## src/rtl/gnn_out_collector_if.sv

```systemverilog
// rtl/gnn_out_collector_if.sv - result stream bundle (word, slot index, valid/ready) for gnn_out_collector
interface gnn_out_collector_if #(
  parameter int OW = 21
);
  logic signed [OW-1:0] m_data;
  logic [2:0]           m_idx;
  logic                 m_valid;
  logic                 m_ready;

  modport master (output m_data, output m_idx, output m_valid, input m_ready);
  modport slave  (input m_data, input m_idx, input m_valid, output m_ready);
endinterface

```

## src/rtl/gnn_out_collector.sv

```systemverilog
// rtl/gnn_out_collector.sv - captures the 2*NODES layer-2 results of one inference and streams them in slot order
// Optional per-node argmax outputs (class_node/class_valid) enabled by defining GNN_OUT_ARGMAX_EN.
module gnn_out_collector #(
  parameter int OW    = 21,
  parameter int NODES = 4
) (
  input  logic                 clk,
  input  logic                 rst,
  input  logic                 in_ready,
  input  logic signed [OW-1:0] out0_node0,
  input  logic signed [OW-1:0] out1_node0,
  input  logic signed [OW-1:0] out0_node1,
  input  logic signed [OW-1:0] out1_node1,
  input  logic signed [OW-1:0] out0_node2,
  input  logic signed [OW-1:0] out1_node2,
  input  logic signed [OW-1:0] out0_node3,
  input  logic signed [OW-1:0] out1_node3,
  input  logic                 out10_ready_node0,
  input  logic                 out11_ready_node0,
  input  logic                 out10_ready_node1,
  input  logic                 out11_ready_node1,
  input  logic                 out10_ready_node2,
  input  logic                 out11_ready_node2,
  input  logic                 out10_ready_node3,
  input  logic                 out11_ready_node3,
  gnn_out_collector_if.master  m,
  output logic                 busy,
  output logic                 done,
  output logic                 overrun
`ifdef GNN_OUT_ARGMAX_EN
  ,
  output logic [NODES-1:0]     class_node,
  output logic                 class_valid
`endif
);

  localparam int SLOTS = 2 * NODES;
  localparam logic [2:0] LAST_IDX = 3'(SLOTS - 1);

  typedef enum logic [1:0] {IDLE, COLLECT, STREAM} state_t;

  state_t               state_q, state_d;
  logic [SLOTS-1:0]     mask_q, mask_d;
  logic signed [OW-1:0] slot_q [SLOTS];
  logic signed [OW-1:0] slot_d [SLOTS];
  logic [2:0]           idx_q, idx_d;
  logic                 valid_q, valid_d;
  logic signed [OW-1:0] data_q, data_d;
  logic                 done_q, done_d;
  logic                 overrun_q, overrun_d;

  logic signed [OW-1:0] res [SLOTS];
  logic [SLOTS-1:0]     flag;

  // Slot k = node*2 + out, so flag/result vectors share one index space.
  always_comb begin
    res[0] = out0_node0;
    res[1] = out1_node0;
    res[2] = out0_node1;
    res[3] = out1_node1;
    res[4] = out0_node2;
    res[5] = out1_node2;
    res[6] = out0_node3;
    res[7] = out1_node3;
    flag   = {out11_ready_node3, out10_ready_node3, out11_ready_node2, out10_ready_node2,
              out11_ready_node1, out10_ready_node1, out11_ready_node0, out10_ready_node0};
  end

  always_comb begin
    state_d   = state_q;
    mask_d    = mask_q;
    slot_d    = slot_q;
    idx_d     = idx_q;
    valid_d   = valid_q;
    data_d    = data_q;
    done_d    = 1'b0;
    overrun_d = overrun_q;
    case (state_q)
      IDLE: begin
        if (in_ready) begin
          state_d = COLLECT;
          mask_d  = '0;
        end
      end
      COLLECT: begin
        // A relaunch wins over both completion and any capture in the same cycle.
        if (in_ready) begin
          mask_d = '0;
        end else if (&mask_q) begin
          state_d = STREAM;
          idx_d   = '0;
          valid_d = 1'b1;
          data_d  = slot_q[0];
        end else begin
          for (int k = 0; k < SLOTS; k++) begin
            if (flag[k] && !mask_q[k]) begin
              slot_d[k] = res[k];
              mask_d[k] = 1'b1;
            end
          end
        end
      end
      STREAM: begin
        if (in_ready) overrun_d = 1'b1;
        if (valid_q && m.m_ready) begin
          if (idx_q == LAST_IDX) begin
            valid_d = 1'b0;
            done_d  = 1'b1;
            idx_d   = '0;
            state_d = IDLE;
          end else begin
            idx_d  = idx_q + 3'd1;
            data_d = slot_q[idx_q + 3'd1];
          end
        end
      end
      default: state_d = IDLE;
    endcase
  end

  always_ff @(posedge clk) begin
    if (rst) begin
      state_q   <= IDLE;
      mask_q    <= '0;
      idx_q     <= '0;
      valid_q   <= 1'b0;
      data_q    <= '0;
      done_q    <= 1'b0;
      overrun_q <= 1'b0;
      for (int k = 0; k < SLOTS; k++) slot_q[k] <= '0;
    end else begin
      state_q   <= state_d;
      mask_q    <= mask_d;
      idx_q     <= idx_d;
      valid_q   <= valid_d;
      data_q    <= data_d;
      done_q    <= done_d;
      overrun_q <= overrun_d;
      slot_q    <= slot_d;
    end
  end

  assign m.m_data  = data_q;
  assign m.m_idx   = idx_q;
  assign m.m_valid = valid_q;
  assign busy      = (state_q != IDLE);
  assign done      = done_q;
  assign overrun   = overrun_q;

`ifdef GNN_OUT_ARGMAX_EN
  logic [NODES-1:0] class_q, class_d;

  // Decision is frozen from the captured slots at the moment streaming starts.
  always_comb begin
    class_d = class_q;
    if (state_q == COLLECT && state_d == STREAM) begin
      for (int n = 0; n < NODES; n++) class_d[n] = (slot_q[2*n+1] > slot_q[2*n]);
    end
  end

  always_ff @(posedge clk) begin
    if (rst) class_q <= '0;
    else     class_q <= class_d;
  end

  assign class_node  = class_q;
  assign class_valid = valid_q;
`endif

endmodule
```

## src/flat_wrapper.sv

```systemverilog
// flat-port wrapper written by rule: the top's interface ports become plain ports
module gnn_out_collector_flat 
#(
  parameter int OW    = 21,
  parameter int NODES = 4
)
  (clk, rst, in_ready, out0_node0, out1_node0, out0_node1, out1_node1, out0_node2, out1_node2, out0_node3, out1_node3, out10_ready_node0, out11_ready_node0, out10_ready_node1, out11_ready_node1, out10_ready_node2, out11_ready_node2, out10_ready_node3, out11_ready_node3, busy, done, overrun, m_m_data, m_m_idx, m_m_valid, m_m_ready);
  gnn_out_collector_if #(.OW(OW)) m_i ();
  input  logic clk;
  input  logic rst;
  input  logic in_ready;
  input  logic signed [OW-1:0] out0_node0;
  input  logic signed [OW-1:0] out1_node0;
  input  logic signed [OW-1:0] out0_node1;
  input  logic signed [OW-1:0] out1_node1;
  input  logic signed [OW-1:0] out0_node2;
  input  logic signed [OW-1:0] out1_node2;
  input  logic signed [OW-1:0] out0_node3;
  input  logic signed [OW-1:0] out1_node3;
  input  logic out10_ready_node0;
  input  logic out11_ready_node0;
  input  logic out10_ready_node1;
  input  logic out11_ready_node1;
  input  logic out10_ready_node2;
  input  logic out11_ready_node2;
  input  logic out10_ready_node3;
  input  logic out11_ready_node3;
  output logic busy;
  output logic done;
  output logic overrun;
  output wire logic [$bits(m_i.m_data)-1:0] m_m_data;
  output wire logic [$bits(m_i.m_idx)-1:0] m_m_idx;
  output wire logic [$bits(m_i.m_valid)-1:0] m_m_valid;
  input wire logic [$bits(m_i.m_ready)-1:0] m_m_ready;
  assign m_m_data = m_i.m_data;
  assign m_m_idx = m_i.m_idx;
  assign m_m_valid = m_i.m_valid;
  assign m_i.m_ready = m_m_ready;
  gnn_out_collector #(.OW(OW), .NODES(NODES)) u_core (.clk(clk), .rst(rst), .in_ready(in_ready), .out0_node0(out0_node0), .out1_node0(out1_node0), .out0_node1(out0_node1), .out1_node1(out1_node1), .out0_node2(out0_node2), .out1_node2(out1_node2), .out0_node3(out0_node3), .out1_node3(out1_node3), .out10_ready_node0(out10_ready_node0), .out11_ready_node0(out11_ready_node0), .out10_ready_node1(out10_ready_node1), .out11_ready_node1(out11_ready_node1), .out10_ready_node2(out10_ready_node2), .out11_ready_node2(out11_ready_node2), .out10_ready_node3(out10_ready_node3), .out11_ready_node3(out11_ready_node3), .m(m_i), .busy(busy), .done(done), .overrun(overrun));
endmodule
```

## config.mk

```make
export PLATFORM = ihp-sg13g2
export DESIGN_NAME = gnn_out_collector_flat
export DESIGN_NICKNAME = d
export VERILOG_FILES = /design/src/rtl/gnn_out_collector_if.sv /design/src/rtl/gnn_out_collector.sv /design/src/flat_wrapper.sv
export SDC_FILE = /design/constraint.sdc
export NUM_CORES = 1
export LEC_CHECK = 0
export BUFFER_PORTS_ARGS = -buffer_cell sg13g2_buf_2
export CAP_MARGIN = 25
export CORE_MARGIN = 22
export CORE_UTILIZATION = 60
export DETAILED_ROUTE_END_ITERATION = 7
export PLACE_DENSITY_LB_ADDON = 0.05
export SLEW_MARGIN = 25
export SYNTH_ARGS = -nofsm -noshare
export SYNTH_HDL_FRONTEND = slang
export SYNTH_SLANG_ARGS = --single-unit
```

## constraint.sdc

```tcl
create_clock -name clk -period 3.25 [get_ports clk]
set_clock_uncertainty 0.15 [all_clocks]
set_input_delay 0.4875 -clock clk [delete_from_list [all_inputs] [get_ports clk]]
set_output_delay 0.4875 -clock clk [all_outputs]
set_load 0.01 [all_outputs]
```

; Yosys cells after proc, flatten, opt, wreduce, memory -nomap -nowiden
; Cells that the tools add are included.
[totals]
wordCells = 128
output_inout_bits = 28
input_bits = 180
register_bits = 205
[classes]
magnitude_cmp = 1
bitwise = 5
eq_ne = 18
n_reduce_logical = 44
addsub = 1
muxes = 37
[ops]
columns = operator, count
row1 = 21-bit two-way mux, 6
row2 = 4-bit AND reduction, 17
row3 = 21-bit binary-select mux with 3-bit select, 1
row4 = 21-bit one-hot mux with 2 select lines, 1
row5 = 8-bit two-way mux, 3
row6 = "3-bit by 2-bit != test with 1-bit output, second input constant", 8
row7 = 8-bit one-hot mux with 2 select lines, 1
row8 = 5-bit AND reduction, 3
row9 = 1-bit two-way mux, 13
row10 = 3-bit two-way mux, 4
row11 = 2-bit two-way mux, 5
row12 = 1-bit logical AND, 9
row13 = 1-bit zero test, 8
row14 = 8-bit AND reduction, 1
row15 = "2-bit by 1-bit != test with 1-bit output, second input constant", 3
row16 = "2-bit != test, second input constant", 3
row17 = 2-bit one-hot mux with 3 select lines, 1
row18 = 3-bit one-hot mux with 2 select lines, 1
row19 = 2-bit nonzero test, 3
row20 = "4-bit greater-or-equal comparator, second input constant", 1
row21 = 1-bit NOT, 4
row22 = 3-bit NOT with 4-bit output, 1
row23 = "3-bit by 1-bit adder with 3-bit output, second input constant", 1
row24 = "3-bit == test, second input constant", 1
row25 = 7 further kinds, 7

; Logic depth before layout (Yosys ltp)
; Gate-level depths: netlist of run 1.
[depth]
depth_word = 8
ltp_mapped = 9
mapped_depth_nobuf = 5

; Least setup slack after synthesis of run 1
; Ideal clock, no wire load.
[synth_timing]
path_kind = input to register
start = input port in_ready
end = register u_core.data_q[12] (netlist: u_core.m.m_data[12])
t_required_ps = 2975
t_arrival_ps = 1262
cell_stages = 7
setup_slack_ps = 1714
n_path_buf = 3
setup_time_ps = 125
path_cell_list = buf_1 > nor4_2 > o21ai_1 > buf_4 > buf_8 > or4_1 > a21oi_2
[synth_via]
elab_chain_cells = 2
[synth_rtl]
columns = item, line
row1 = "start, declared", flat_wrapper.sv:11  ; input logic in_ready;
row2 = 2-bit != test (no source line), --
row3 = 5-bit AND reduction (no source line), --
row4 = "end signal, assigned", gnn_out_collector.sv:136  ; data_q <= data_d;
row5 = "end, declared", gnn_out_collector.sv:48  ; logic signed [OW-1:0] data_q, data_d;
; Every way passes these cells.
; A chain may end at the register's enable or synchronous reset.

; Final worst setup path of run 1
[layout_timing]
start = register u_core.state_q[0]
end = register u_core.data_q[6] (netlist: u_core.m.m_data[6])
[layout_via]
elab_chain_cells = 3
word_cells_on_any_way = 9
cone_classes = 6 x eq/ne / 1 x mux / 2 x reduce/logical
[layout_rtl]
columns = item, line
row1 = "start, declared", gnn_out_collector.sv:42  ; state_t state_q, state_d;
row2 = "start signal, assigned", gnn_out_collector.sv:132  ; state_q <= state_d;
row3 = 2-bit == test or 2-bit by 1-bit == test with 1-bit output (tied branches), gnn_out_collector.sv:78  ; case (state_q)
row4 = 2-bit by 1-bit != test with 1-bit output (no source line) (tied with other cells), --
row5 = 5-bit AND reduction (no source line), --
; Parallel ways exist; a longest one is shown, timed or not.

==> results of run 1 <==
[cells in the mapped netlist, drive strengths merged, types with 8 or more instances]
cell,number
nand2,355
nor2,28
buf,96
dfrbpq,205
o21ai,15
a221oi,9
a21oi,213
nor2b,16
a22oi,18
or4,12
nor3,33
inv,18
nand3b,8
mux4,31
[stage by stage]
stage	worst slack (ns)	utilization [%]	total power, mW	hold slack [ns]
2_1_floorplan	1.714	-	3.663	0.1255
4_1_cts	1.215	75.85	5.872	0.1474
5_1_grt	0.9880	75.85	5.995	0.1634
6_report	1.200	75.85	5.864	0.1476
3_5_place_dp	1.126	71.20	3.784	0.1385
3_3_place_gp	1.253	71.20	3.779	0.1335
[flip-flops by register name (all words and copies together), names as in the netlist]
name / cells
u_core.overrun: 1
u_core.slot_q: 168
u_core.state_q: 2
u_core.done: 1
u_core.m.m_valid: 1
u_core.m.m_data: 21
u_core.m.m_idx: 3
u_core.mask_q: 8
[final cells by class]
| cell class | count | area share (%) |
|---|---|---|
| clock buffers | 34 | 6.126 |
| inverters | 18 | 0.4331 |
| multi-input cells | 757 | 32.13 |
| flip-flops and latches | 205 | 43.58 |
| tie cells | 205 | 6.457 |
| repair buffers | 306 | 11.27 |
[final timing paths]
check / from / end / slack, ns / cells past startpoint
setup / recovery: u_core.state_q[0] / u_core.m.m_data[6] / 1.20 / 9
hold / removal: u_core.slot_q[122] / u_core.slot_q[122] / 0.15 / 2
setup reg to reg: u_core.state_q[0] / u_core.m.m_data[6] / 1.20 / 9
hold reg to reg: u_core.slot_q[122] / u_core.slot_q[122] / 0.15 / 2
[critical path, stage by stage, from the launching register on]
cell and delay [ns]:
dfrbpq_1 0.22, nand2b_1 0.15, buf_1 0.17, nor2_1 0.09
o21ai_1 0.30, buf_1 0.23, buf_1 0.19, buf_1 0.16
a21oi_1 0.06, a221oi_1 0.17
[logic make-up after synthesis]
kind of cell | Yosys count | share of synthesized area, %
multiplexers | 32 | 6.507
AND/OR/NAND/NOR | 468 | 20.25
XOR/XNOR | 2 | 0.1575
flip-flops | 205 | 54.49
other | 1 | 0.03938
buffers and inverters | 114 | 5.297
AO/OA/AOI/OAI | 255 | 13.26
[power by group through the flow]
stage / Clock [mW] / Sequential, mW / Combinational (mW)
final: 2.10 / 3.51 / 0.248
after global routing: 2.20 / 3.52 / 0.277
after CTS: 2.11 / 3.51 / 0.243
after detailed placement: 0 / 3.54 / 0.241
after global placement: 0 / 3.54 / 0.237
after floorplan: 0 / 3.53 / 0.129
[routing by layer]
metal,GRT usage (%),part of all wire [%],vias to the layer above
Metal4,0.1668,3.2,2
Metal3,16.69,41,221
Metal2,30.65,56,4002
Metal1,-,-,4543
Metal5,0,0.031,-
[placed cells by master, fill, tap and decap left out, drive strengths merged, types with 8 or more instances in the layout]
master / count
buf: 340
a221oi: 9
inv: 18
nor3: 33
nor2b: 16
or4: 12
tiehi: 205
o21ai: 15
nor2: 28
a21oi: 213
mux4: 31
nand3b: 8
nand2: 355
a22oi: 18
dfrbpq: 205
==> flow_summary.html, run 1 <==
<table>
<tr><th>Metric</th><th>Value</th></tr>
<tr><th colspan="2">Cells and area</th></tr>
<tr><td>Non-filler instance count after layout</td><td>approximately 1500</td></tr>
<tr><td>Proportion of layout cells with a drive suffix above 1</td><td>17.18%</td></tr>
<tr><td>Footprint of the multi-input gates</td><td>7405 sq um</td></tr>
<tr><td>Area added between synthesis and finish</td><td>25.02%</td></tr>
<tr><td>Net count reported at finish</td><td>roughly 1700</td></tr>
<tr><td>N_diodes</td><td>0</td></tr>
<tr><td>Seq. cell area</td><td>10040 sq um</td></tr>
<tr><td>Post-route cell area</td><td>23040 sq um</td></tr>
<tr><td>Number of inserted filler cells in the final layout</td><td>1338</td></tr>
<tr><th colspan="2">Synthesis</th></tr>
<tr><td>Portion of synthesized cell area occupied by the leading cell type</td><td>54.49%</td></tr>
<tr><td>Mean area per synthesized cell</td><td>17.11 sq um</td></tr>
<tr><td>Share of synthesized area occupied by flip-flops and latches</td><td>54.49%</td></tr>
<tr><td>Synthesized netlist cell count</td><td>approximately 1100</td></tr>
<tr><td>Most used flip-flop cell after synthesis</td><td>dfrbpq_1</td></tr>
<tr><td>Synthesis-stage register bit count</td><td>205</td></tr>
<tr><td>Library cells used by synthesis</td><td>32</td></tr>
<tr><td>Leading post-synthesis cells by cell area</td><td>dfrbpq_1, nand2_1, a21oi_1, mux4_1, buf_2</td></tr>
<tr><td>Library cell with the largest summed area after synthesis</td><td>dfrbpq_1</td></tr>
<tr><td>Total standard cell area after synthesis</td><td>around 18000 sq um</td></tr>
<tr><td>Number of warning messages in the yosys log</td><td>1</td></tr>
<tr><th colspan="2">Placement</th></tr>
<tr><td>Placed Cells</td><td>1491</td></tr>
<tr><td>Number of buffer cells added on primary ports</td><td>207</td></tr>
<tr><td>Hpwl dp</td><td>33850 um</td></tr>
<tr><td>Instance area after placement</td><td>approximately 22000 sq um</td></tr>
<tr><td>Global placement routability congestion</td><td>0.5726</td></tr>
<tr><th colspan="2">Floorplan</th></tr>
<tr><td>Core footprint</td><td>approximately 30000 sq um</td></tr>
<tr><td>Die boundary height</td><td>219.3 um</td></tr>
<tr><td>Tapcells</td><td>0</td></tr>
<tr><td>Starting density of the core</td><td>60.67%</td></tr>
<tr><td>Number of I/O pins</td><td>208</td></tr>
<tr><td>Width of the die</td><td>approximately 220 um</td></tr>
<tr><td>Die area</td><td>48080 sq um</td></tr>
<tr><td>Std-Cell Rows</td><td>46</td></tr>
<tr><th colspan="2">Worst setup path</th></tr>
<tr><td>Crit-path max FO</td><td>8</td></tr>
<tr><td>Kind of start point of the critical path</td><td>flip-flop</td></tr>
<tr><td>Critical path required time</td><td>3.24 ns</td></tr>
<tr><td>Capturing element type of the critical path</td><td>flip-flop</td></tr>
<tr><td>Critical path data arrival time</td><td>2.04 ns</td></tr>
<tr><td>Worst Path Class, Setup</td><td>flip-flop to flip-flop</td></tr>
<tr><th colspan="2">Power and ir drop</th></tr>
<tr><td>Clock share of power</td><td>35.8%</td></tr>
<tr><td>Sequential fraction of design power</td><td>59.9%</td></tr>
<tr><td>Power density cells</td><td>254.5 nW/um^2</td></tr>
<tr><td>Internal Dissipation</td><td>4.973 mW</td></tr>
<tr><td>Switching power as a share of total power</td><td>15.20%</td></tr>
<tr><td>Gate power share</td><td>4.2%</td></tr>
<tr><td>Sw power</td><td>891.2 uW</td></tr>
<tr><td>Max rail drop VDD</td><td>4.237 mV</td></tr>
<tr><td>LEAKAGE</td><td>between 500 and 600 nW</td></tr>
<tr><th colspan="2">STA</th></tr>
<tr><td>Total count of hold-check failures in the final report</td><td>0</td></tr>
<tr><td>Worst Tran Pin Value</td><td>0.4444 ns</td></tr>
<tr><td>Period utilisation layout</td><td>a little over three fifths</td></tr>
<tr><td>Aggregate negative setup slack</td><td>0 ns</td></tr>
<tr><td>Setup repair after global routing missed its margin</td><td>false</td></tr>
<tr><td>Setup violation total in the final timing report</td><td>0</td></tr>
<tr><td>Headroom to the max-slew limit</td><td>82.28%</td></tr>
<tr><td>Number of max-fanout violations in the final report</td><td>0</td></tr>
<tr><td>Count of pins over their slew limit</td><td>0</td></tr>
<tr><td>Max Freq</td><td>487.8 MHz</td></tr>
<tr><td>Final period demand of the worst path</td><td>2.050 ns</td></tr>
<tr><th colspan="2">Route</th></tr>
<tr><td>Post-route ant nets</td><td>0</td></tr>
<tr><td>Vias per std cell</td><td>5.750</td></tr>
<tr><td>First-pass iteration count of the detailed router</td><td>5</td></tr>
<tr><td>Routed length on Metal2</td><td>23310 um</td></tr>
<tr><td>Per-cell routed wire length</td><td>27.52 um</td></tr>
<tr><td>Metal4 wire length</td><td>1362 um</td></tr>
<tr><td>Via count</td><td>8768</td></tr>
<tr><td>Number of DRC markers after the initial detailed-route iteration</td><td>approximately 400</td></tr>
<tr><td>Total wirelength of the detailed-routed design</td><td>around 42000 um</td></tr>
<tr><td>Total length of routed Metal3 wires</td><td>17280 um</td></tr>
<tr><td>DRC</td><td>0</td></tr>
<tr><th colspan="2">Clock tree</th></tr>
<tr><td>Post-CTS sizing</td><td>0</td></tr>
<tr><td>Number of buffers created by CTS</td><td>31</td></tr>
<tr><td>Maximum root-to-sink buffer count</td><td>3</td></tr>
<tr><td>Clock transition at the register clock pins on the worst setup and hold paths after CTS</td><td>0.03 ns</td></tr>
<tr><td>CTS tree</td><td>built</td></tr>
<tr><td>Buffer count from post-CTS setup fixing</td><td>0</td></tr>
<tr><td>Clk sinks</td><td>205</td></tr>
<tr><td>CTS Hold Bufs</td><td>0</td></tr>
<tr><td>Clock latency reported for the late side of the worst-skew pair</td><td>0.30 ns</td></tr>
<tr><td>Depth of the CTS H-tree</td><td>2</td></tr>
<tr><td>Root cell of the clock tree</td><td>buf_8</td></tr>
<tr><th colspan="2">Job</th></tr>
<tr><td>Max-cap violation count</td><td>0</td></tr>
<tr><th colspan="2">Global routing</th></tr>
<tr><td>Overflow after GRT</td><td>0</td></tr>
<tr><td>Global-route wire length before repair</td><td>about 64000 um</td></tr>
<tr><td>Overall track demand over capacity in global routing</td><td>11.48%</td></tr>
<tr><td>Via count of the first global-routing pass</td><td>9057</td></tr>
<tr><td>Maximum number of pins on one net before global-route repair</td><td>9</td></tr>
<tr><td>Number of antenna violations at the first check in global routing</td><td>0</td></tr>
<tr><th colspan="2">Outcome</th></tr>
<tr><td>Result of the run</td><td>finished clean</td></tr>
<tr><th colspan="2">Worst hold path</th></tr>
<tr><td>Worst hold path type</td><td>flip-flop to flip-flop</td></tr>
</table>
No activity file was read; power rests on OpenSTA's default activity.
==> inputs of run 2 (changes only) <==
--- a/config.mk
+++ b/config.mk
@@ -8,7 +8,7 @@
 export BUFFER_PORTS_ARGS = -buffer_cell sg13g2_buf_2
 export CAP_MARGIN = 25
 export CORE_MARGIN = 22
-export CORE_UTILIZATION = 60
+export CORE_UTILIZATION = 56
 export DETAILED_ROUTE_END_ITERATION = 7
 export PLACE_DENSITY_LB_ADDON = 0.05
 export SLEW_MARGIN = 25
==> constraint.sdc (replaced) <==
create_clock -name clk -period 2.1 [get_ports clk]
set_clock_uncertainty 0.15 [all_clocks]
set_input_delay 0.315 -clock clk [delete_from_list [all_inputs] [get_ports clk]]
set_output_delay 0.315 -clock clk [all_outputs]
set_load 0.01 [all_outputs]
==> run 2 against run 1 <==
Compared with the run above: critical path depth fell by 2; cell count up 0.59%; sequential cell count unchanged; register-to-register slack got worse by 0.87 ns; worst setup slack lost 0.87 ns; count of clock-buffer cells in the layout is the same; core utilization down 3.9 points; sequential share of layout area decreased by 0.15 points; largest cell class unchanged; via count down 2.3%; power grew 55%; maximum frequency grew 16%; clock power up 56%.
==> flow_summary.html, run 2 (synthesis gave the netlist of run 1 again) <==
<table>
<tr><th>Metric</th><th>Value</th></tr>
<tr><th colspan="2">Placement</th></tr>
<tr><td>Hpwl dp</td><td>34160 um (+0.91%)</td></tr>
<tr><td>Number of buffer cells added on primary ports</td><td>207 (unchanged)</td></tr>
<tr><td>Global placement routability congestion</td><td>0.5630 (-1.7%)</td></tr>
<tr><th colspan="2">STA</th></tr>
<tr><td>Aggregate negative setup slack</td><td>0 ns (unchanged)</td></tr>
<tr><td>Count of pins over their slew limit</td><td>0 (unchanged)</td></tr>
<tr><td>Headroom to the max-slew limit</td><td>82.65% (+0.37 points)</td></tr>
<tr><td>Setup violation total in the final timing report</td><td>0 (unchanged)</td></tr>
<tr><td>Total count of hold-check failures in the final report</td><td>0 (unchanged)</td></tr>
<tr><td>Final period demand of the worst path</td><td>1.775 ns (-0.2753 ns)</td></tr>
<tr><td>Max Freq</td><td>563.5 MHz (+16%)</td></tr>
<tr><td>Number of max-fanout violations in the final report</td><td>0 (unchanged)</td></tr>
<tr><td>Worst Tran Pin Value</td><td>0.4351 ns (-0.009241 ns)</td></tr>
<tr><td>Period utilisation layout</td><td>84.50% (+21 points)</td></tr>
<tr><td>Setup repair after global routing missed its margin</td><td>false</td></tr>
<tr><th colspan="2">Worst setup path</th></tr>
<tr><td>Critical path required time</td><td>2.13 ns (-1.11 ns)</td></tr>
<tr><td>Slowest CP cell</td><td>buf_1</td></tr>
<tr><td>Cell-by-cell listing of the critical path</td><td>buf_2 -&gt; buf_1 -&gt; buf_1 -&gt; mux4_1 -&gt; nor3_1 -&gt; or4_1 -&gt; a21oi_2</td></tr>
<tr><td>Cell seen most often among critical-path stages</td><td>buf_1</td></tr>
<tr><td>Worst Path Class, Setup</td><td>flip-flop to flip-flop</td></tr>
<tr><td>Critical Path Max Stage Delay</td><td>0.30 ns (about the same)</td></tr>
<tr><td>Crit-path max FO</td><td>8 (unchanged)</td></tr>
<tr><td>R2r setup slk</td><td>0.33 ns (-0.87 ns)</td></tr>
<tr><td>R2R Path Start</td><td>u_core.m.m_idx[0]</td></tr>
<tr><td>R2r endpoint</td><td>u_core.m.m_data[14]</td></tr>
<tr><td>Kind of start point of the critical path</td><td>flip-flop</td></tr>
<tr><td>Critical path data arrival time</td><td>1.80 ns (-0.24 ns)</td></tr>
<tr><td>Worst-case reg-to-reg path depth</td><td>7 (-2)</td></tr>
<tr><td>Capturing element type of the critical path</td><td>flip-flop</td></tr>
<tr><th colspan="2">Clock tree</th></tr>
<tr><td>Post-CTS sizing</td><td>0 (unchanged)</td></tr>
<tr><td>Root cell of the clock tree</td><td>buf_8</td></tr>
<tr><td>Number of buffers created by CTS</td><td>31 (unchanged)</td></tr>
<tr><td>Maximum root-to-sink buffer count</td><td>3 (unchanged)</td></tr>
<tr><td>CTS tree</td><td>built</td></tr>
<tr><td>Buffer count from post-CTS setup fixing</td><td>0 (unchanged)</td></tr>
<tr><td>Clock latency reported for the late side of the worst-skew pair</td><td>0.30 ns (about the same)</td></tr>
<tr><td>Clk sinks</td><td>205 (unchanged)</td></tr>
<tr><td>Clock transition at the register clock pins on the worst setup and hold paths after CTS</td><td>0.03 ns (about the same)</td></tr>
<tr><td>Depth of the CTS H-tree</td><td>2 (unchanged)</td></tr>
<tr><td>CTS Hold Bufs</td><td>0 (unchanged)</td></tr>
<tr><th colspan="2">Worst hold path</th></tr>
<tr><td>Worst hold path type</td><td>input pin to flip-flop</td></tr>
<tr><td>Hold path startpoint</td><td>out1_node3[12]</td></tr>
<tr><td>Worst hold path cell count</td><td>3 (+1)</td></tr>
<tr><td>Worst Hold Endpoint</td><td>u_core.slot_q[12]</td></tr>
<tr><th colspan="2">Floorplan</th></tr>
<tr><td>Die boundary height</td><td>225.4 um (+2.8%)</td></tr>
<tr><td>Starting density of the core</td><td>57.33% (-3.3 points)</td></tr>
<tr><td>Std-Cell Rows</td><td>47 (+2.2%)</td></tr>
<tr><td>Width of the die</td><td>225.4 um (+2.8%)</td></tr>
<tr><td>Core footprint</td><td>32150 sq um (+5.8%)</td></tr>
<tr><td>Number of I/O pins</td><td>208 (unchanged)</td></tr>
<tr><td>Tapcells</td><td>0 (unchanged)</td></tr>
<tr><td>Die area</td><td>50810 sq um (+5.7%)</td></tr>
<tr><th colspan="2">Global routing</th></tr>
<tr><td>Global-route wire length before repair</td><td>62920 um (-1.2%)</td></tr>
<tr><td>Maximum number of pins on one net before global-route repair</td><td>9 (unchanged)</td></tr>
<tr><td>Number of antenna violations at the first check in global routing</td><td>0 (unchanged)</td></tr>
<tr><td>Via count of the first global-routing pass</td><td>8939 (-1.3%)</td></tr>
<tr><td>Overall track demand over capacity in global routing</td><td>10.71% (-0.77 points)</td></tr>
<tr><td>Overflow after GRT</td><td>0 (unchanged)</td></tr>
<tr><th colspan="2">Route</th></tr>
<tr><td>Via count</td><td>8570 (-2.3%)</td></tr>
<tr><td>Total wirelength of the detailed-routed design</td><td>41890 um (-0.19%)</td></tr>
<tr><td>Vias per std cell</td><td>5.587 (-2.8%)</td></tr>
<tr><td>Per-cell routed wire length</td><td>27.31 um (-0.77%)</td></tr>
<tr><td>Number of DRC markers after the initial detailed-route iteration</td><td>384 (-1.5%)</td></tr>
<tr><td>Post-route ant nets</td><td>0 (unchanged)</td></tr>
<tr><td>DRC</td><td>0 (unchanged)</td></tr>
<tr><td>First-pass iteration count of the detailed router</td><td>4 (-1)</td></tr>
<tr><th colspan="2">Power and ir drop</th></tr>
<tr><td>LEAKAGE</td><td>677.5 nW (+17%)</td></tr>
<tr><td>Max rail drop VDD</td><td>10.80 mV (+150%)</td></tr>
<tr><td>Power density cells</td><td>393.3 nW/um^2 (+55%)</td></tr>
<tr><th colspan="2">Job</th></tr>
<tr><td>Max-cap violation count</td><td>0 (unchanged)</td></tr>
<tr><th colspan="2">Cells and area</th></tr>
<tr><td>Most frequent standard cell in the layout excluding fill and tap cells</td><td>nand2_1</td></tr>
<tr><td>Register with the highest flop count</td><td>u_core.slot_q</td></tr>
<tr><td>Fin util</td><td>71.93% (-3.9 points)</td></tr>
<tr><td>Number of flip-flops under the largest register name</td><td>168 (unchanged)</td></tr>
<tr><td>N_diodes</td><td>0 (unchanged)</td></tr>
<tr><td>Net count reported at finish</td><td>1713 (+0.53%)</td></tr>
<tr><td>Proportion of layout cells with a drive suffix above 1</td><td>17.67% (+0.49 points)</td></tr>
<tr><td>Area added between synthesis and finish</td><td>25.47%</td></tr>
<tr><td>Most frequent cells in the layout</td><td>nand2_1, buf_2, dfrbpq_1, tiehi, a21oi_1</td></tr>
<tr><th colspan="2">Outcome</th></tr>
<tr><td>Result of the run</td><td>finished clean</td></tr>
</table>
[run 2: layer usage]
layer   part of all wire, %  wire (um)  track usage, %
Metal3                   42      17650           16.12
Metal5                    0          0               0
Metal4                  2.8       1191          0.2942
Metal2                   55      23050           27.73
[run 2: layout make-up]
class / count / area [sq um]
Fill cell: 1538 / 9025
Inverter: 18 / 99.79
Clock buffer: 34 / 1412
Tie cell: 205 / 1488
Timing Repair Buffer: 315 / 2678
Multi-Input combinational cell: 757 / 7405
Sequential cell: 205 / 10040
[run 2: power by group]
group / switching (mW) / total, mW / internal, mW
sequential: 0.0359 / 5.44 / 5.40
clock: 1.13 / 3.27 / 2.13
combinational: 0.226 / 0.386 / 0.160
[run 2: worst max-delay path by stage]
stage,startpoint,to,slack (ns),cells after the start
floorplan,in_ready,u_core.m.m_data[12],0.74,7
global placement,u_core.m.m_idx[0],u_core.m.m_data[13],0.30,7
detailed placement,u_core.m.m_idx[0],u_core.m.m_data[11],0.32,7
CTS,u_core.m.m_idx[0],u_core.m.m_data[14],0.31,7
global route,u_core.state_q[0],u_core.m.m_data[5],0.20,7
finish,u_core.m.m_idx[0],u_core.m.m_data[14],0.33,7
[run 2: metrics by stage]
stage | area, sq um | std cells | total power, mW | worst slack [ns] | hold WS, ns
floorplan | 19910 | 1281 | 5.668 | 0.7361 | 0.1255
global placement | 21710 | 1500 | 5.856 | 0.2995 | 0.1352
global route | 23120 | 1534 | 9.298 | 0.1953 | 0.003588
detailed placement | 21710 | 1500 | 5.862 | 0.3248 | 0.1394
CTS | 23120 | 1534 | 9.106 | 0.3133 | 0.01106
finish | 23120 | 1534 | 9.094 | 0.3255 | 0.03179
[run 2: worst max-delay path: cells and delay by family, from the launching register on]
family / cells / cell delay (ns)
muxes: 1 / 0.18
buffers and inverters: 3 / 0.77
DFF: 1 / 0.21
and+or+nand+nor: 2 / 0.28
AOI/OAI and AO/OA: 1 / 0.06
==> inputs of run 3 (changes only) <==
==> constraint.sdc (replaced) <==
create_clock -name clk -period 1.68 [get_ports clk]
set_clock_uncertainty 0.15 [all_clocks]
set_input_delay 0.252 -clock clk [delete_from_list [all_inputs] [get_ports clk]]
set_output_delay 0.252 -clock clk [all_outputs]
set_load 0.01 [all_outputs]
==> run 3 against run 2 <==
Compared with the run above: sequential power up 25%; maximum frequency up 12%; sequential cell count unchanged; register-to-register slack worse by 0.24 ns; power up 28%; worst setup slack worse by 0.24 ns; via count up 17%; core utilization up 10 points; hold slack worse by 0.0067 ns; global-route usage up 2.0 points; critical path depth unchanged; critical endpoint is now u_core.m.m_data[16].
==> flow_summary.html, run 3 (synthesis gave the netlist of run 1 again) <==
<table>
<tr><th>Metric</th><th>Value</th></tr>
<tr><th colspan="2">Floorplan</th></tr>
<tr><td>Starting density of the core</td><td>57.33% (unchanged)</td></tr>
<tr><td>Die boundary height</td><td>225.4 um (unchanged)</td></tr>
<tr><td>Tapcells</td><td>0 (unchanged)</td></tr>
<tr><td>Number of I/O pins</td><td>208 (unchanged)</td></tr>
<tr><td>Width of the die</td><td>225.4 um (unchanged)</td></tr>
<tr><td>Std-Cell Rows</td><td>47 (unchanged)</td></tr>
<tr><td>Die area</td><td>50810 sq um (unchanged)</td></tr>
<tr><td>Core footprint</td><td>32150 sq um (unchanged)</td></tr>
<tr><th colspan="2">Cells and area</th></tr>
<tr><td>Seq. cell area</td><td>10040 sq um (unchanged)</td></tr>
<tr><td>Most frequent standard cell in the layout excluding fill and tap cells</td><td>nand2_1</td></tr>
<tr><td>Proportion of layout cells with a drive suffix above 1</td><td>16.96% (-0.70 points)</td></tr>
<tr><td>Area added between synthesis and finish</td><td>43.29%</td></tr>
<tr><td>N_diodes</td><td>0 (unchanged)</td></tr>
<tr><td>Net count reported at finish</td><td>1918 (+12%)</td></tr>
<tr><td>Number of flip-flops under the largest register name</td><td>168 (unchanged)</td></tr>
<tr><td>Number of inserted filler cells in the final layout</td><td>1168 (-24%)</td></tr>
<tr><td>Most frequent cells in the layout</td><td>nand2_1, buf_2, dfrbpq_1, tiehi, a21oi_1</td></tr>
<tr><td>Non-filler instance count after layout</td><td>1739 (+13%)</td></tr>
<tr><td>Fin util</td><td>82.14% (+10 points)</td></tr>
<tr><td>Register with the highest flop count</td><td>u_core.slot_q</td></tr>
<tr><td>Footprint of the multi-input gates</td><td>7405 sq um (unchanged)</td></tr>
<tr><th colspan="2">Clock tree</th></tr>
<tr><td>Root cell of the clock tree</td><td>buf_8</td></tr>
<tr><td>Clk sinks</td><td>205 (unchanged)</td></tr>
<tr><td>Number of buffers created by CTS</td><td>31 (unchanged)</td></tr>
<tr><td>CTS tree</td><td>built</td></tr>
<tr><td>Depth of the CTS H-tree</td><td>2 (unchanged)</td></tr>
<tr><td>Clock transition at the register clock pins on the worst setup and hold paths after CTS</td><td>0.03 ns (about the same)</td></tr>
<tr><td>Maximum root-to-sink buffer count</td><td>3 (unchanged)</td></tr>
<tr><td>Clock latency reported for the late side of the worst-skew pair</td><td>0.30 ns (about the same)</td></tr>
<tr><th colspan="2">STA</th></tr>
<tr><td>Final period demand of the worst path</td><td>1.590 ns (-0.1842 ns)</td></tr>
<tr><td>Total count of hold-check failures in the final report</td><td>0 (unchanged)</td></tr>
<tr><td>Max Freq</td><td>628.8 MHz (+12%)</td></tr>
<tr><td>Worst Tran Pin Value</td><td>0.3563 ns (-0.07880 ns)</td></tr>
<tr><td>Headroom to the max-slew limit</td><td>85.79% (+3.1 points)</td></tr>
<tr><td>Hold_ws</td><td>0.02508 ns (-0.006712 ns)</td></tr>
<tr><td>Count of pins over their slew limit</td><td>0 (unchanged)</td></tr>
<tr><td>Setup repair after global routing missed its margin</td><td>true</td></tr>
<tr><td>Final Worst Setup Slack</td><td>0.08970 ns (-0.2358 ns)</td></tr>
<tr><td>Setup violation total in the final timing report</td><td>0 (unchanged)</td></tr>
<tr><td>Period utilisation layout</td><td>94.66% (+10 points)</td></tr>
<tr><td>Number of max-fanout violations in the final report</td><td>0 (unchanged)</td></tr>
<tr><th colspan="2">Worst hold path</th></tr>
<tr><td>Worst hold path type</td><td>input pin to flip-flop</td></tr>
<tr><td>Worst hold path cell count</td><td>3 (unchanged)</td></tr>
<tr><th colspan="2">Route</th></tr>
<tr><td>First-pass iteration count of the detailed router</td><td>5 (+1)</td></tr>
<tr><td>DRC</td><td>0 (unchanged)</td></tr>
<tr><td>Per-cell routed wire length</td><td>28.18 um (+3.2%)</td></tr>
<tr><td>Total wirelength of the detailed-routed design</td><td>49010 um (+17%)</td></tr>
<tr><td>Number of DRC markers after the initial detailed-route iteration</td><td>547 (+42%)</td></tr>
<tr><td>Vias per std cell</td><td>5.749 (+2.9%)</td></tr>
<tr><td>Post-route ant nets</td><td>0 (unchanged)</td></tr>
<tr><td>Via count</td><td>9998 (+17%)</td></tr>
<tr><th colspan="2">Power and ir drop</th></tr>
<tr><td>Power density cells</td><td>441.7 nW/um^2 (+12%)</td></tr>
<tr><td>Switching power as a share of total power</td><td>15.48% (+0.14 points)</td></tr>
<tr><td>Sequential fraction of design power</td><td>58.3% (-1.5 points)</td></tr>
<tr><td>Overall power consumption</td><td>11.66 mW (+28%)</td></tr>
<tr><td>Sw power</td><td>1.806 mW (+29%)</td></tr>
<tr><td>Gate power share</td><td>6.7% (+2.5 points)</td></tr>
<tr><td>Clock share of power</td><td>35.0% (-0.9 points)</td></tr>
<tr><td>Internal Dissipation</td><td>9.857 mW (+28%)</td></tr>
<tr><td>Max rail drop VDD</td><td>7.858 mV (-27%)</td></tr>
<tr><td>LEAKAGE</td><td>575.7 nW (-15%)</td></tr>
<tr><th colspan="2">Global routing</th></tr>
<tr><td>Via count of the first global-routing pass</td><td>9996 (+12%)</td></tr>
<tr><td>Number of antenna violations at the first check in global routing</td><td>0 (unchanged)</td></tr>
<tr><td>Overall track demand over capacity in global routing</td><td>12.67% (+2.0 points)</td></tr>
<tr><td>Overflow after GRT</td><td>0 (unchanged)</td></tr>
<tr><td>Maximum number of pins on one net before global-route repair</td><td>9 (unchanged)</td></tr>
<tr><td>Global-route wire length before repair</td><td>74050 um (+18%)</td></tr>
<tr><th colspan="2">Worst setup path</th></tr>
<tr><td>Worst-case reg-to-reg path depth</td><td>7 (unchanged)</td></tr>
<tr><td>Crit-path max FO</td><td>8 (unchanged)</td></tr>
<tr><td>Critical path required time</td><td>1.71 ns (-0.42 ns)</td></tr>
<tr><td>Critical path data arrival time</td><td>1.62 ns (-0.18 ns)</td></tr>
<tr><td>Kind of start point of the critical path</td><td>flip-flop</td></tr>
<tr><td>Worst Path Class, Setup</td><td>flip-flop to flip-flop</td></tr>
<tr><td>Capturing element type of the critical path</td><td>flip-flop</td></tr>
<tr><th colspan="2">Placement</th></tr>
<tr><td>Global placement routability congestion</td><td>0.5705 (+1.3%)</td></tr>
<tr><td>Hpwl dp</td><td>35070 um (+2.7%)</td></tr>
<tr><td>Number of buffer cells added on primary ports</td><td>207 (unchanged)</td></tr>
<tr><td>Placed Cells</td><td>1525 (+1.7%)</td></tr>
<tr><td>Post-place setup slack</td><td>0.06377 ns (-0.2611 ns)</td></tr>
<tr><th colspan="2">Job</th></tr>
<tr><td>Max-cap violation count</td><td>0 (unchanged)</td></tr>
<tr><th colspan="2">Outcome</th></tr>
<tr><td>Result of the run</td><td>finished clean</td></tr>
</table>
-- run 3: cell count changes in the layout (fill, tap and decap cells not counted) --
cell and change:
dlygate4sd3_1 +173, buf_8 +10, buf_1 +8, buf_2 +7, buf_4 +7
-- run 3: layout make-up --
cell class / instances / area share (%)
multi-input cells: 757 / 28.04
tie cells: 205 / 5.634
flip-flops and latches: 205 / 38.03
repair buffers: 520 / 22.58
clock buffers: 34 / 5.345
inverters: 18 / 0.3779
-- run 3: worst paths after layout --
kind | start | endpoint | slack (ns)
worst min-delay path | out11_ready_node0 | u_core.mask_q[1] | 0.03
worst max-delay path | u_core.mask_q[7] | u_core.m.m_data[16] | 0.09
worst min register to register | u_core.slot_q[144] | u_core.slot_q[144] | 0.14
worst max register to register | u_core.mask_q[7] | u_core.m.m_data[16] | 0.09
-- run 3: metal layers --
layer	track usage [%]	wire, um	vias up
Metal2	34.29	26800	4655
Metal5	0	30	-
Metal3	17.69	19530	361
Metal4	0.6490	2658	8
Metal1	-	-	4974
-- run 3: power by group through the flow --
| stage | combinational, mW | sequential [mW] | clock (mW) |
|---|---|---|---|
| 3_5_place_dp | 0.492 | 6.85 | 0 |
| 4_1_cts | 0.745 | 6.80 | 4.10 |
| 6_report | 0.781 | 6.80 | 4.08 |
| 3_3_place_gp | 0.485 | 6.85 | 0 |
| 5_1_grt | 0.846 | 6.80 | 4.25 |
| 2_1_floorplan | 0.249 | 6.84 | 0 |
-- run 3: worst max-delay path, stage by stage (launching register included) --
cell and delay (ns):
dfrbpq_1 0.23, nand4_1 0.23, nor4_2 0.17, o21ai_1 0.18, buf_4 0.13, buf_4 0.09
or4_1 0.22, a21oi_2 0.06
-- run 3: stage by stage --
| step | TNS [ns] | instance area, sq um |
|---|---|---|
| 2_1_floorplan | 0 | 19910 |
| 4_1_cts | 0 | 26310 |
| 6_report | 0 | 26410 |
| 5_1_grt | -0.02945 | 26410 |
| 3_3_place_gp | 0 | 22080 |
| 3_5_place_dp | 0 | 22080 |
-- run 3: repair_timing --
| item | in CTS | in global routing |
|---|---|---|
| endpoints found under the setup margin | 0 | 38 |
| hold buffers | 173 | 0 |
| endpoints found under the hold margin | 173 | 0 |
| setup buffers | 0 | 7 |
| resized for setup | 0 | 2 |
